## config.mk

```make
export PLATFORM = ihp-sg13g2
export DESIGN_NAME = hex_program_loader_flat
export DESIGN_NICKNAME = d
export VERILOG_FILES = /design/src/rtl/hex_program_loader_pkg.sv /design/src/rtl/hex_program_loader_if.sv /design/src/rtl/hex_program_loader_key_debounce.sv /design/src/rtl/hex_program_loader.sv /design/src/flat_wrapper.sv
export SDC_FILE = /design/constraint.sdc
export NUM_CORES = 1
export LEC_CHECK = 0
export ABC_AREA = 0
export BUFFER_PORTS_ARGS = -buffer_cell sg13g2_buf_1
export CORE_MARGIN = 18
export CORE_UTILIZATION = 55
export DETAILED_ROUTE_END_ITERATION = 12
export GPL_TIMING_DRIVEN = 1
export HOLD_SLACK_MARGIN = 0.12
export PLACE_DENSITY_LB_ADDON = 0.2
export SLEW_MARGIN = 25
export SYNTH_ARGS = -nofsm -noshare
export SYNTH_HDL_FRONTEND = slang
export SYNTH_SLANG_ARGS = --single-unit
```

## constraint.sdc

```tcl
create_clock -name clk -period 1.3 [get_ports clk]
set_input_delay 0.13 -clock clk [delete_from_list [all_inputs] [get_ports clk]]
set_output_delay 0.13 -clock clk [all_outputs]
set_load 0.01 [all_outputs]
```

## src/rtl/hex_program_loader_pkg.sv

```systemverilog
// -----------------------------------------------------------------------------
// hex_program_loader_pkg
//
// Shared types and constants for the board-side hex program loader. The loader
// assembles 32-bit instruction words from hex digits typed on the switches and
// writes them into instruction memory one after another.
//
// Contents:
//   loader_state_t  - loader FSM state (ENTRY while typing, WRITE while the
//                     memory handshake is in flight)
//   DIGIT_W         - width of one hex digit
//   WORD_W          - width of an instruction word
//   shift_in_digit  - appends one hex digit at the low end of a word
// -----------------------------------------------------------------------------
package hex_program_loader_pkg;

    typedef enum logic {
        ENTRY = 1'b0,
        WRITE = 1'b1
    } loader_state_t;

    localparam int DIGIT_W = 4;
    localparam int WORD_W  = 32;

    // The newest digit always lands in the least significant nibble, so a
    // partially typed word reads right-aligned with leading zero digits.
    function automatic logic [WORD_W-1:0] shift_in_digit(
        input logic [WORD_W-1:0]  word,
        input logic [DIGIT_W-1:0] digit
    );
        return {word[WORD_W-DIGIT_W-1:0], digit};
    endfunction

endpackage

```

## src/rtl/hex_program_loader_if.sv

```systemverilog
// -----------------------------------------------------------------------------
// hex_program_loader_if
//
// Instruction-memory write port used by the hex program loader.
//
// Signals:
//   mem_we    - write request, held until the memory acknowledges
//   mem_addr  - word address of the current / next write (ADDR_W bits)
//   mem_wdata - word being written
//   mem_ack   - memory accepted the write in this cycle
//
// Modports:
//   master - the loader (drives request, address and data)
//   slave  - the instruction memory (drives the acknowledge)
// -----------------------------------------------------------------------------
interface hex_program_loader_if #(
    parameter int ADDR_W = 8
);
    import hex_program_loader_pkg::*;

    logic              mem_we;
    logic [ADDR_W-1:0] mem_addr;
    logic [WORD_W-1:0] mem_wdata;
    logic              mem_ack;

    modport master (
        output mem_we,
        output mem_addr,
        output mem_wdata,
        input  mem_ack
    );

    modport slave (
        input  mem_we,
        input  mem_addr,
        input  mem_wdata,
        output mem_ack
    );

endinterface

```

## src/rtl/hex_program_loader_key_debounce.sv

```systemverilog
// -----------------------------------------------------------------------------
// key_debounce
//
// Conditions one raw active-low pushbutton. The key is brought into the clock
// domain with a two-flop synchronizer, then a stability counter decides when
// the accepted level may change. A debounced press (1 -> 0) emits a single
// cycle pulse; a release emits nothing.
//
// Ports:
//   clk    - system clock
//   reset  - asynchronous reset, active low (key reads as released)
//   key_n  - raw pushbutton, active low
//   level  - debounced key level (1 = released)
//   press  - one-cycle pulse on each debounced press
// -----------------------------------------------------------------------------
module key_debounce #(
    parameter int DEBOUNCE_CYCLES = 250000
) (
    input  logic clk,
    input  logic reset,
    input  logic key_n,
    output logic level,
    output logic press
);

    localparam int CNT_W = (DEBOUNCE_CYCLES > 1) ? $clog2(DEBOUNCE_CYCLES) : 1;
    localparam logic [CNT_W-1:0] LAST_COUNT = CNT_W'(DEBOUNCE_CYCLES - 1);

    logic             sync1_q;
    logic             sync2_q;
    logic             level_q;
    logic             level_d;
    logic             press_q;
    logic             press_d;
    logic [CNT_W-1:0] count_q;
    logic [CNT_W-1:0] count_d;

    // The counter tracks how many consecutive cycles the synchronized key has
    // disagreed with the accepted level. Any cycle of agreement (a glitch
    // ending) throws the count away. The cycle that completes the run flips
    // the level, and only a flip towards 0 is reported as a press.
    always_comb begin
        count_d = count_q;
        level_d = level_q;
        press_d = 1'b0;
        if (sync2_q == level_q) begin
            count_d = '0;
        end else if (count_q == LAST_COUNT) begin
            count_d = '0;
            level_d = sync2_q;
            press_d = ~sync2_q;
        end else begin
            count_d = count_q + CNT_W'(1);
        end
    end

    // Synchronizer and debounce state. Reset makes the key look released so
    // that leaving reset with a key held down needs a full stable period
    // before it registers as a press.
    always_ff @(posedge clk or negedge reset) begin
        if (!reset) begin
            sync1_q <= 1'b1;
            sync2_q <= 1'b1;
            level_q <= 1'b1;
            press_q <= 1'b0;
            count_q <= '0;
        end else begin
            sync1_q <= key_n;
            sync2_q <= sync1_q;
            level_q <= level_d;
            press_q <= press_d;
            count_q <= count_d;
        end
    end

    assign level = level_q;
    assign press = press_q;

endmodule

```

## src/rtl/hex_program_loader.sv

```systemverilog
// -----------------------------------------------------------------------------
// hex_program_loader
//
// Lets the operator type 32-bit instruction words as hex digits (SW[3:0] plus
// a "digit" pushbutton) and write them into consecutive instruction-memory
// words with a "commit" pushbutton. The word being typed is shown through
// word_preview, which feeds the eight-digit seven-segment display.
//
// Ports:
//   clk          - system clock (CLOCK_50)
//   reset        - asynchronous reset, active low
//   enable       - loader mode; when low the typing state is cleared
//   key_digit_n  - raw pushbutton, active low: shift sw_digit into the word
//   key_commit_n - raw pushbutton, active low: write the current word
//   sw_digit     - hex digit value
//   mem          - instruction-memory write port (master side)
//   word_preview - current assembly buffer
//   digit_count  - digits held in the buffer, 0..DIGITS
//   overflow     - sticky: a digit was entered while the buffer was full
//   busy         - a memory write is in progress
// -----------------------------------------------------------------------------
module hex_program_loader
    import hex_program_loader_pkg::*;
#(
    parameter int DEBOUNCE_CYCLES = 250000,
    parameter int ADDR_W          = 8,
    parameter int DIGITS          = 8
) (
    input  logic                clk,
    input  logic                reset,
    input  logic                enable,
    input  logic                key_digit_n,
    input  logic                key_commit_n,
    input  logic [DIGIT_W-1:0]  sw_digit,
    hex_program_loader_if.master mem,
    output logic [WORD_W-1:0]   word_preview,
    output logic [3:0]          digit_count,
    output logic                overflow,
    output logic                busy
);

    localparam logic [3:0] FULL_COUNT = 4'(DIGITS);

    logic digit_press;
    logic commit_press;
    logic unused_digit_level;
    logic unused_commit_level;

    loader_state_t     state_q;
    logic [WORD_W-1:0] buffer_q;
    logic [3:0]        count_q;
    logic              overflow_q;
    logic              we_q;
    logic [ADDR_W-1:0] addr_q;
    logic [WORD_W-1:0] wdata_q;

    key_debounce #(
        .DEBOUNCE_CYCLES(DEBOUNCE_CYCLES)
    ) u_digit_key (
        .clk   (clk),
        .reset (reset),
        .key_n (key_digit_n),
        .level (unused_digit_level),
        .press (digit_press)
    );

    key_debounce #(
        .DEBOUNCE_CYCLES(DEBOUNCE_CYCLES)
    ) u_commit_key (
        .clk   (clk),
        .reset (reset),
        .key_n (key_commit_n),
        .level (unused_commit_level),
        .press (commit_press)
    );

    // Loader FSM. In ENTRY the debounced key pulses edit the buffer; commit
    // takes priority over a simultaneous digit so a word is never extended on
    // the way out. A commit with an empty buffer has nothing to write and is
    // dropped. In WRITE the request, address and data stay frozen until the
    // memory acknowledges; keys and enable are ignored so a started write is
    // always finished. Leaving WRITE advances the address (wrapping naturally
    // at 2^ADDR_W) and starts a fresh word. With enable low in ENTRY the
    // loader is parked: buffer cleared and the next write goes to address 0.
    always_ff @(posedge clk or negedge reset) begin
        if (!reset) begin
            state_q    <= ENTRY;
            buffer_q   <= '0;
            count_q    <= '0;
            overflow_q <= 1'b0;
            we_q       <= 1'b0;
            addr_q     <= '0;
            wdata_q    <= '0;
        end else begin
            case (state_q)
                ENTRY: begin
                    if (!enable) begin
                        buffer_q   <= '0;
                        count_q    <= '0;
                        overflow_q <= 1'b0;
                        addr_q     <= '0;
                    end else if (commit_press) begin
                        if (count_q != 4'd0) begin
                            we_q    <= 1'b1;
                            wdata_q <= buffer_q;
                            state_q <= WRITE;
                        end
                    end else if (digit_press) begin
                        if (count_q < FULL_COUNT) begin
                            buffer_q <= shift_in_digit(buffer_q, sw_digit);
                            count_q  <= count_q + 4'd1;
                        end else begin
                            overflow_q <= 1'b1;
                        end
                    end
                end
                WRITE: begin
                    if (mem.mem_ack) begin
                        we_q       <= 1'b0;
                        addr_q     <= addr_q + ADDR_W'(1);
                        buffer_q   <= '0;
                        count_q    <= '0;
                        overflow_q <= 1'b0;
                        state_q    <= ENTRY;
                    end
                end
                default: begin
                    state_q <= ENTRY;
                end
            endcase
        end
    end

    assign mem.mem_we    = we_q;
    assign mem.mem_addr  = addr_q;
    assign mem.mem_wdata = wdata_q;

    assign word_preview = buffer_q;
    assign digit_count  = count_q;
    assign overflow     = overflow_q;
    assign busy         = (state_q == WRITE);

endmodule

```

## src/flat_wrapper.sv

```systemverilog
// flat-port wrapper written by rule: the top's interface ports become plain ports
module hex_program_loader_flat import hex_program_loader_pkg::*;
#(
    parameter int DEBOUNCE_CYCLES = 250000,
    parameter int ADDR_W          = 8,
    parameter int DIGITS          = 8
)
  (clk, reset, enable, key_digit_n, key_commit_n, sw_digit, word_preview, digit_count, overflow, busy, mem_mem_we, mem_mem_addr, mem_mem_wdata, mem_mem_ack);
  hex_program_loader_if #(.ADDR_W(ADDR_W)) mem_i ();
  input  logic clk;
  input  logic reset;
  input  logic enable;
  input  logic key_digit_n;
  input  logic key_commit_n;
  input  logic [DIGIT_W-1:0] sw_digit;
  output logic [WORD_W-1:0] word_preview;
  output logic [3:0] digit_count;
  output logic overflow;
  output logic busy;
  output wire logic [$bits(mem_i.mem_we)-1:0] mem_mem_we;
  output wire logic [$bits(mem_i.mem_addr)-1:0] mem_mem_addr;
  output wire logic [$bits(mem_i.mem_wdata)-1:0] mem_mem_wdata;
  input wire logic [$bits(mem_i.mem_ack)-1:0] mem_mem_ack;
  assign mem_mem_we = mem_i.mem_we;
  assign mem_mem_addr = mem_i.mem_addr;
  assign mem_mem_wdata = mem_i.mem_wdata;
  assign mem_i.mem_ack = mem_mem_ack;
  hex_program_loader #(.DEBOUNCE_CYCLES(DEBOUNCE_CYCLES), .ADDR_W(ADDR_W), .DIGITS(DIGITS)) u_core (.clk(clk), .reset(reset), .enable(enable), .key_digit_n(key_digit_n), .key_commit_n(key_commit_n), .sw_digit(sw_digit), .mem(mem_i), .word_preview(word_preview), .digit_count(digit_count), .overflow(overflow), .busy(busy));
endmodule
```

# Yosys cells after proc, flatten, opt, wreduce, memory -nomap -nowiden
# Cells that the tools add are included.
# classes
add_sub_neg	4
mul	0
n_div	0
n_lt_le_gt_ge	1
eq_ne	13
shifts	0
mux	38
bitwise_logic	5
reduce_logical	8
# ops
op	count
$mux W32	5
$mux W18	4
$pmux W32 S2	1
$add A18 B1 Y18 const B	2
$eq A18 B18 Y1 const B	2
$mux W4	5
$mux W1	16
$mux W8	2
$pmux W8 S2	1
$reduce_and A4 Y1	4
$ne A3 B3 Y1 const B	3
$add A8 B1 Y8 const B	1
$ne A2 B2 Y1 const B	4
$pmux W4 S2	1
$pmux W1 S2	3
$reduce_and A2 Y1	3
$not A1 Y1	5
$add A4 B1 Y4 const B	1
$lt A4 B4 Y1 const B	1
$reduce_bool A4 Y1	1
$ne A3 B2 Y1 const B	1
$eq A1 B1 Y1	2
$ne A2 B1 Y1 const B	1
# word_totals
ff_bits	123
latch_bits	0
mem_bits_rw	0
rom_bits	0
input_bits	10
output_inout_bits	79
wordCells	86
n_memories	0

# Depth between registers and ports, before layout
# depth
ltp_word	6
depth_mapped	8
mapped_depth_nobuf	4

# Modules after synthesis
# From an unflattened synthesis, not the netlist that was laid out.
# hier_totals
cells_unflattened	477
hier_area_um2	10031.8
# modules_own_cells
module	instances	cells_per_inst	area_each_um2	seq_area_each_um2
hex_program_loader	1	261	6083.6	3870.1
key_debounce	2	108	1974.1	1077.8

# Worst setup path before layout
# Ideal clock, no wire load.
# synth_timing
path_kind	register to register
from	reg u_core.state_q, in the netlist u_core.busy
to	reg u_core.count_q[0], in the netlist u_core.digit_count[0]
setup_ns	0.127
arrival_ns	1.033
required_time_ns	1.173
slack_ns	0.140
stages_incl_launch_ff	8
n_path_buf	3
period_less_slack_ns	1.160
path_cell_list	dfrbpq_1 -> buf_16 -> nor2b_2 -> buf_8 -> nor4_2 -> buf_8 -> nand2_2 -> o21ai_1
# synth_between
elab_chain_len	3
word_cells_on_any_way	7
classes_between	eq/ne (4); mux (1); bitwise (1); reduce/logical (1)
# synth_rtl
element	line_no	text
start: declaration	hex_program_loader.sv:49	loader_state_t state_q;
start signal: assignment	hex_program_loader.sv:87	state_q <= ENTRY;
start signal: assignment	hex_program_loader.sv:106	state_q <= WRITE;
start signal: assignment	hex_program_loader.sv:124	state_q <= ENTRY;
$not A1 Y1	-	
$ne A3 B2 Y1 (no line) / $ne A3 B3 Y1 (equally long branches)	-	
$reduce_and A4 Y1 (no line)	-	
end signal: assignment	hex_program_loader.sv:111	count_q <= count_q + 4'd1;
end: declaration	hex_program_loader.sv:51	logic [3:0] count_q;
# Several ways; a longest one is shown, not always the timed one.
# A chain may end at the register's enable or synchronous reset.

# Final worst setup path
# layout_timing
from	reg u_core.u_commit_key.count_q[1]
to	reg u_core.u_commit_key.count_q[16]
# layout_between
elab_chain_len	3
word_cells_on_any_way	4
classes_between	add/sub (1); eq/ne (1); mux (2)
# layout_rtl
element	line_no	text
start: declaration	hex_program_loader_key_debounce.sv:35	logic [CNT_W-1:0] count_q;
start signal: assignment	hex_program_loader_key_debounce.sv:72	count_q <= count_d;
$add A18 B1 Y18 / $eq A18 B18 Y1 (equally long branches)	hex_program_loader_key_debounce.sv:53, hex_program_loader_key_debounce.sv:48	
$mux W18 (*)	hex_program_loader_key_debounce.sv:48	end else if (count_q == LAST_COUNT) begin
$mux W18 (*)	hex_program_loader_key_debounce.sv:46	if (sync2_q == level_q) begin
net u_core.u_commit_key.count_d[16]	hex_program_loader_key_debounce.sv:36	logic [CNT_W-1:0] count_d;
# The timed path passes the listed nets; every way through them passes the cells marked *.

==> summary.md <==
| Metric | Value |
|---|---|
| Number of iterations in the first detailed-routing pass | 4 |
| Root Buffer Master | buf_4 |
| Crit-path max FO | 5 |
| Largest vdd supply drop | 10.0 mV |
| TritonCTS clock tree | done |
| Worst-Skew Late Latency | 420 ps |
| Routability congestion estimate from global placement | 0.469 |
| Synthesis-to-finish area growth | 17.5% |
| Num Clock Sinks | 123 |
| Input/output buffers | 88 |
| Die width | 172 um |
| Die H | 172 um |
| Cell count after synthesis | 547 |
| Crit path cell chain | nand4_1 -> nor4_2 -> mux2_1 -> nor4_1 |
| Num rows | 35 |
| Status | finished, violations left |
| Top cell type by total area after synthesis | dfrbpq_1 |
| Drt initial violations | 152 |
| Clk pin slew, worst setup/hold paths | 40 ps |
| RSZ-0062 raised after global routing | false |
| Post-synthesis sequential area ratio | 59.4% |
| Place WS | 71.4 ps |
| Leak pwr | 439 nW |
| Global-route wire length before repair | 28.5 mm |
| Final Cycle Share | 92.6% |
| H-tree levels | 5 |
| Max-fanout violation count | 1 |
| Worst R2R Setup Slack | 100 ps |
| CTS-repair resized insts | 0 |
| Worst slew pin tran | 249 ps |
| Share of cells above drive strength 1 | 12.8% |
| WL/cell | 24.2 um |
| Pin count of the biggest net entering global routing | 17 |
| Post-route design area | 0.0119 sq mm |
| Total length of routed wires | 17.5 mm |
| Core Region | 0.0179 sq mm |
| Synth Register Bits | 123 |
| ANT cells | 0 |
| Most common cell after layout, fill and taps aside | buf_1 |
| Setup Viol. Count Final | 0 |
| Setup ws final | 95.6 ps |
| Max-cap viol count | 0 |
| Number of global-route vias before repair | 4486 |
| WP data required | 1560 ps |
| Mean Syn Cell Area | 18.5 sq um |
| FMAX | 830 MHz |
| Vias/cell | 5.93 |
| Slew HR | 90.1% |
| WP data arrival | 1470 ps |
| Via count | 4299 |
| PD cells | 691 mW/mm^2 |
| DRT antenna net count | 0 |
| GRT Util Overall | 8.18% |
| Syn Std Cell Area | 0.0101 sq mm |
| Fin crit period | 1200 ps |
| Final TNS setup | 0 ps |
| Failing checks | fanout limit |
| Clk buf depth | 3 |
| NumNets Final | 732 |
| HP Class | input pin to async pin |
| Syn Nets | 557 |
| CP peak stage delay | 260 ps |
| Distinct cells, synth | 32 |
| Die area | 0.0295 sq mm |
| Critical setup path kind | flip-flop to flip-flop |
| Endpoints failing hold | 0 |
| Worst Skew | 7.68 ps |
| Grt ovf | 0 |
| Top cell type's share of synthesized area | 59.4% |
| Initial Util | 56.6% |
| Post-DP Area | 0.0109 sq mm |
| Most frequent cells in the layout | buf_1 (135), dfrbpq_1 (123), o21ai_1 (77) |
| Tap cell count | 0 |
| CP max stage cell | nor4_2 |
| Post-DP HPWL | 13.0 mm |
| DRC Markers | 0 |
| Final Max Tran Viols | 0 |
| CP Launch Type | flip-flop |
| Initial antenna violation count | 0 |
| Num CTS Buffers | 49 |
| Buf/Inv on CP | 0 |
| Synth Warn # | 1 |
| CP endpoint kind | flip-flop |
| Area contributors post-synth | dfrbpq_1 (59%), o21ai_1 (6.9%), nand2_1 (4.2%) |
| Kind of cell adding the most delay to the critical path | simple AND/OR/NAND/NOR gates |
| Num ports | 89 |
worst reg2reg max path: stages, from the launching register on:
cell and delay [ps]:
dfrbpq_1 230, nand4_1 200, nor4_2 260, mux2_1 210
nor4_1 150
power breakdown:
| part | internal [mW] | total (mW) | switching [mW] |
|---|---|---|---|
| Sequential | 5.14 | 5.15 | 0.0172 |
| Combinational | 0.0604 | 0.161 | 0.101 |
| Clock | 1.83 | 2.92 | 1.08 |
| Total | 7.03 | 8.23 | 1.20 |
sequential cells by signal, indices dropped and copies added, names as in the netlist, 4 cells and up:
name and flops:
u_core.u_digit_key.count_q 18, u_core.digit_count 4, u_core.u_commit_key.count_q 18, u_core.mem.mem_wdata 32, u_core.mem.mem_addr 8, u_core.word_preview 32
cell families (layout without fill, tap and decap cells):
kind of cell              Yosys count  after routing  share of synthesized area, %
AOI/OAI and AO/OA                  91             91                          8.23
muxes                               8              8                          1.43
xor gates and xnor gates           30             30                          4.29
DFF                               123            123                          59.4
and+or+nand+nor                   208            208                          19.2
buffers and inverters              87            265                          7.44
stage by stage:
step	util, %	power, mW	instances	hold slack [ps]
2_1_floorplan	-	5.27	547	181
3_3_place_gp	60.9	5.35	662	185
3_5_place_dp	60.9	5.35	662	186
4_1_cts	66.5	8.26	724	157
5_1_grt	66.6	8.48	725	166
6_report	66.6	8.23	725	151
worst paths after layout:
kind,startpoint,endpoint,depth (start not counted)
min,reset,u_core.u_commit_key.count_q[1],2
max,u_core.u_commit_key.count_q[1],u_core.u_commit_key.count_q[16],4
min in group clk,key_digit_n,u_core.u_digit_key.sync1_q,3
min reg2reg,u_core.u_digit_key.sync1_q,u_core.u_digit_key.sync2_q,0
max in group asynchronous,reset,u_core.mem.mem_wdata[20],3
max reg2reg,u_core.u_commit_key.count_q[1],u_core.u_commit_key.count_q[16],4
layout make-up:
| cell class | count | area (sq um) |
|---|---|---|
| Fill cell | 873 | 5990 |
| Multi-Input combinational cell | 337 | 3360 |
| Clock inverter | 5 | 27.2 |
| Timing Repair Buffer | 161 | 1380 |
| Clock buffer | 49 | 856 |
| Sequential cell | 123 | 6030 |
| Inverter | 50 | 272 |
synth_stat cells, drive strengths merged:
cell and n:
a21oi 12, buf 37, or4 1, a21o 1, o21ai 77, inv 50, or2 1, nand3 14
and3 6, mux2 8, nor2 31, and4 9, and2 13, nor2b 4, dfrbpq 123, or3 4
nor4 16, nand2b 6, nand4 13, nand2 78, xor2 17, nor3 12, xnor2 13, a221oi 1
what timing repair did:
| item | in CTS | in global routing |
|---|---|---|
| setup endpoints to repair | 0 | 1 |
| setup buffers | 0 | 1 |
| endpoints found under the hold margin | 18 | 0 |
| hold buffers | 8 | 0 |
metal layers:
metal   vias to the layer above  wire (um)  GRT usage [%]
Metal3                       63       7650           12.4
Metal4                        0        253              0
Metal5                        -          0              0
Metal1                     2273          -              -
Metal2                     1963       9620           21.3
Power figures use the tool's default switching activity.
